$ cat config.mk
export PLATFORM = asap7
export DESIGN_NAME = pipe_ctrl
export DESIGN_NICKNAME = d
export VERILOG_FILES = /design/src/rtl/pipe_ctrl.sv
export SDC_FILE = /design/constraint.sdc
export NUM_CORES = 1
export LEC_CHECK = 0
export BUFFER_PORTS_ARGS = -buffer_cell BUFx2_ASAP7_75t_R
export CAP_MARGIN = 20
export CORE_ASPECT_RATIO = 1.4
export CORE_MARGIN = 1
export CORE_UTILIZATION = 47
export CORNER = TC
export DETAILED_ROUTE_END_ITERATION = 8
export PLACE_DENSITY = 0.72
export SYNTH_ARGS = -nofsm -noshare
export SYNTH_HDL_FRONTEND = slang
export SYNTH_SLANG_ARGS = --single-unit
$ cat constraint.sdc
# times in ps, capacitances in fF
create_clock -name clock -period 370 [get_ports clock]
set_clock_uncertainty 10 [all_clocks]
set_input_delay 55.5 -clock clock [delete_from_list [all_inputs] [get_ports clock]]
set_output_delay 55.5 -clock clock [all_outputs]
set_load 2 [all_outputs]
$ cat src/rtl/pipe_ctrl.sv
// Pipeline sequencer for the 5-stage core: stage enables, D/A squash, drain after reset.
// Enables/flush/bubble are combinational from state and inputs; counters update each clock.
// Memory busy freezes every stage; branch > load-use > fetch miss resolve in that order.
module pipe_ctrl #(
  parameter int INIT_CYCLES = 4,
  parameter int MEM_TIMEOUT = 64,
  parameter int CNT_W       = 16
) (
  input  logic             clock,
  input  logic             reset,
  input  logic [4:0]       d_regA,
  input  logic [4:0]       d_regB,
  input  logic             d_useA,
  input  logic             d_useB,
  input  logic [4:0]       a_regD,
  input  logic             a_w_en,
  input  logic             a_is_load,
  input  logic             a_branch_taken,
  input  logic             i_busy,
  input  logic             m_busy,
  input  logic             clr_cnt,
  output logic             f_en,
  output logic             d_en,
  output logic             a_en,
  output logic             m_en,
  output logic             wb_en,
  output logic             d_flush,
  output logic             a_bubble,
  output logic             mem_timeout,
  output logic [CNT_W-1:0] stall_cnt
);

  localparam int IW = (INIT_CYCLES > 1) ? $clog2(INIT_CYCLES) : 1;
  localparam int WW = $clog2(MEM_TIMEOUT + 1);

  localparam logic [IW-1:0]    INIT_LAST = IW'(INIT_CYCLES - 1);
  localparam logic [IW-1:0]    INIT_ONE  = IW'(1);
  localparam logic [WW-1:0]    WAIT_MAX  = WW'(MEM_TIMEOUT);
  localparam logic [WW-1:0]    WAIT_LAST = WW'(MEM_TIMEOUT - 1);
  localparam logic [WW-1:0]    WAIT_ONE  = WW'(1);
  localparam logic [CNT_W-1:0] CNT_ONE   = CNT_W'(1);

  typedef enum logic [1:0] {
    S_INIT     = 2'd0,
    S_RUN      = 2'd1,
    S_MEM_WAIT = 2'd2
  } state_t;

  state_t        state, state_nxt;
  logic [IW-1:0] init_cnt;
  logic [WW-1:0] wait_cnt;
  logic          load_use;

  // Load result in A not yet available to the instruction sitting in D.
  always_comb begin
    load_use = a_is_load & a_w_en & (a_regD != 5'd0) &
               ((d_useA & (d_regA == a_regD)) | (d_useB & (d_regB == a_regD)));
  end

  // Next state and stage controls; squash-everything is the safe default.
  always_comb begin
    state_nxt = state;
    f_en      = 1'b0;
    d_en      = 1'b0;
    a_en      = 1'b0;
    m_en      = 1'b0;
    wb_en     = 1'b0;
    d_flush   = 1'b1;
    a_bubble  = 1'b1;
    case (state)
      S_INIT: begin
        if (init_cnt == INIT_LAST) state_nxt = S_RUN;
      end
      S_RUN, S_MEM_WAIT: begin
        if (m_busy) begin
          // Whole pipe holds its contents while memory is outstanding.
          d_flush   = 1'b0;
          a_bubble  = 1'b0;
          state_nxt = S_MEM_WAIT;
        end else begin
          state_nxt = S_RUN;
          if (a_branch_taken) begin
            // Redirect: both younger instructions are on the wrong path.
            f_en  = 1'b1; d_en = 1'b1; a_en = 1'b1; m_en = 1'b1; wb_en = 1'b1;
          end else if (load_use) begin
            // Hold F and D, insert one bubble into A.
            a_en     = 1'b1; m_en = 1'b1; wb_en = 1'b1;
            d_flush  = 1'b0;
          end else if (i_busy) begin
            // No valid fetch: feed a NOP into D, let the rest drain forward.
            d_en     = 1'b1; a_en = 1'b1; m_en = 1'b1; wb_en = 1'b1;
            a_bubble = 1'b0;
          end else begin
            f_en     = 1'b1; d_en = 1'b1; a_en = 1'b1; m_en = 1'b1; wb_en = 1'b1;
            d_flush  = 1'b0;
            a_bubble = 1'b0;
          end
        end
      end
      default: state_nxt = S_INIT;
    endcase
  end

  // State register.
  always_ff @(posedge clock or negedge reset) begin
    if (!reset) state <= S_INIT;
    else        state <= state_nxt;
  end

  // Drain counter; parks on its last value once RUN is reached.
  always_ff @(posedge clock or negedge reset) begin
    if (!reset)                                      init_cnt <= '0;
    else if (state == S_INIT && init_cnt != INIT_LAST) init_cnt <= init_cnt + INIT_ONE;
  end

  // Consecutive busy cycles; the first busy cycle is seen in RUN, so entry loads 1.
  always_ff @(posedge clock or negedge reset) begin
    if (!reset) begin
      wait_cnt <= '0;
    end else begin
      case (state)
        S_RUN:      wait_cnt <= m_busy ? WAIT_ONE : '0;
        S_MEM_WAIT: begin
          if (!m_busy)                   wait_cnt <= '0;
          else if (wait_cnt != WAIT_MAX) wait_cnt <= wait_cnt + WAIT_ONE;
        end
        default:    wait_cnt <= '0;
      endcase
    end
  end

  // Sticky timeout flag; raised on the MEM_TIMEOUT-th busy cycle, only clr_cnt drops it.
  always_ff @(posedge clock or negedge reset) begin
    if (!reset)
      mem_timeout <= 1'b0;
    else if (clr_cnt)
      mem_timeout <= 1'b0;
    else if (state == S_MEM_WAIT && m_busy && wait_cnt == WAIT_LAST)
      mem_timeout <= 1'b1;
  end

  // Saturating count of cycles without a fetch advance, excluding the drain.
  always_ff @(posedge clock or negedge reset) begin
    if (!reset)
      stall_cnt <= '0;
    else if (clr_cnt)
      stall_cnt <= '0;
    else if (state != S_INIT && !f_en && stall_cnt != '1)
      stall_cnt <= stall_cnt + CNT_ONE;
  end

endmodule

==> out/qor.yml <==
fin_crit_sh_pct: 93.6
syn_area_um2: 25.6
drt_iter0_markers: 51
worst-endpoint-arrival_ps: 281
vdd_drop_max_mv: 2.41
layout-drive-gt1-share_pct: 36.1
gp_routability_congestion: 0.527
critPathMaxFanout: 4
synthTopCellsByArea: "DFFASRHQNx1 (42%), XNOR2x2 (7.5%), AO21x1 (5.8%)"
worstHoldPathType: "in -> async"
wl_per_cell_um: 1.44
htreeDepth: 1
dr.pass1.iters: 4
combPwrFrac_pct: 56.0
cts_setup_buffers: 0
final_util_pct: 60.8
numCtsBuffers: 3
design_area_um2: 32.3
seq_area_frac_synth_pct: 41.5
dpl.hpwl_um: 385
via_per_inst: 5.87
core_um2: 53.2
setup_tns_ps: 0
worst_pin_slew_ps: 125
grt_max_degree: 29
drc: 0
ys_ff_latch: 28
start_util_pct: 48.1
antenna_left: 0
synthToLayoutAreaGrowth_pct: 26.5
rsz0062_at_grt: "no"
fmax_mhz: 2890
synth_top_area_share_pct: 41.5
start_kind: "flip-flop"
grt_pass1_wl_um: 775
die_width_um: 8.23
io-pin-count: 49
ys_types: 28
setup_violations: 0
p_int_uw: 139
clk_latency_ps: 54
power_uw: 251
die_h_um: 10.7
cp-end-kind: "primary output"
seqPwrFrac_pct: 29.3
p_sw_share_pct: 44.6
cts-root-buf: "BUFx2"
final-hold-violation-count: 0
die_area_um2: 88.3
fillers: 311
wl_um: 474
diodes: 0
drv_cap: 0
max-slew-margin-rel_pct: 60.9
vias: 1936
track_usage_pct: 6.80
p_per_area_mw_per_mm2: 7780
synth_area_per_cell_um2: 0.135
crit_type: "reg -> out"
cts_sinks: 28
p_switching_uw: 112
finalNetCount: 292
required_ps: 305
status: "finished, final reports clean"
clockBufferDepth: 2
ctsHoldBuffers: 0
p_leak_uw: 0.0235
syn_inst: 189
yosys_warnings: 1
cts.repair.resized: 0
finalCriticalPeriod_ps: 346
cts_tree: "built"
grt_overflow: 0
pwr-share-clk_pct: 14.8
port_buffers: 48
place_area_um2: 32.0
grt_pass1_vias: 1850
clk_pin_slew_ps: 50
synth_top_area_cell: "DFFASRHQNx1"
slew_viol_final: 0
rows: 32
area by class of cell:
type	count	area [µm²]	area share [%]
Inverter	25	1.09	3.38
Tap cell	64	1.87	5.77
Tie cell	28	1.22	3.79
Timing Repair Buffer	53	3.94	12.2
Clock inverter	1	0.0729	0.225
Sequential cell	28	10.6	32.8
Multi-Input combinational cell	128	13.3	41.2
Clock buffer	3	0.219	0.676
state kept, by name, indices dropped and copies added (netlist names):
signal       cells
init_cnt         2
mem_timeout      1
stall_cnt       16
state            2
wait_cnt         7
Yosys cell counts, drive strengths merged:
library cell and instances:
AO21 17, OR5 4, OA211 5, TIEHI 1
AO32 2, OR3 9, OA21 4, DFFASRHQN 28
AND4 6, OAI21 4, AND2 7, NOR2 9
OR2 6, AND5 1, AND3 16, NAND2 15
XOR2 2, BUF 7, AOI22 1, XNOR2 12
AOI21 4, NOR3 2, OR4 2, INV 25
critical path: stages (launching register included):
cell and delay (ps):
DFFASRHQNx1 71, XNOR2x2 41, OR2x2 27, INVx1 17
OA21x2 27, OA21x2 22, BUFx2 20
cells by family after synthesis:
kind of cell              count (synthesis)  synth area share [%]
AOI/OAI and AO/OA                        37                  14.8
DFF                                      28                  41.5
buffers and inverters                    32                  6.27
other                                     1                 0.171
and+or+nand+nor                          77                  28.4
xor gates and xnor gates                 14                  8.78
worst paths after layout:
kind	from	endpoint	slack, ps	cells past startpoint
setup / recovery	state[1]	f_en	24	6
hold / removal	reset	stall_cnt[2]	0.8	1
setup reg to reg	stall_cnt[0]	stall_cnt[11]	31	6
hold reg to reg	init_cnt[1]	init_cnt[1]	48	1
max in group asynchronous	reset	stall_cnt[13]	314	1
min in group clock	m_busy	wait_cnt[0]	4	2
per-layer routing:
layer	wire, µm	up-vias	GRT usage [%]	part of all wire (%)
M2	157	1044	12.8	33
M6	0	0	0	0
M1	-	764	-	-
M5	28	0	3.56	5.9
M7	0	-	0	0
M3	240	105	14.5	51
M4	47	23	2.41	9.9
layout by cell type (no fill, tap or decap), types with 9 or more instances in the layout:
| master | instances |
|---|---|
| INVx1 | 25 |
| NOR2x1 | 9 |
| TIEHIx1 | 28 |
| DFFASRHQNx1 | 28 |
| AND3x1 | 16 |
| OR3x1 | 9 |
| NAND2x1 | 15 |
| AO21x1 | 17 |
| BUFx2 | 51 |
| XNOR2x2 | 12 |
power by group through the flow:
stage / Combinational, µW / Sequential, µW / Clock, µW
detailed placement: 141 / 76.1 / 0
floorplan: 109 / 75.7 / 0
global placement: 141 / 75.9 / 0
global route: 148 / 74.1 / 40.5
finish: 141 / 73.7 / 37.1
CTS: 142 / 73.7 / 38.1
metrics by stage:
step	hold WS, ps	setup WS [ps]	instances
after global routing	0.870	12.2	330
after detailed placement	49.1	43.0	326
final	0.754	23.8	330
after floorplan	24.3	39.3	216
after global placement	48.9	44.5	326
after CTS	2.78	22.0	330
Power figures use the tool's default switching activity.
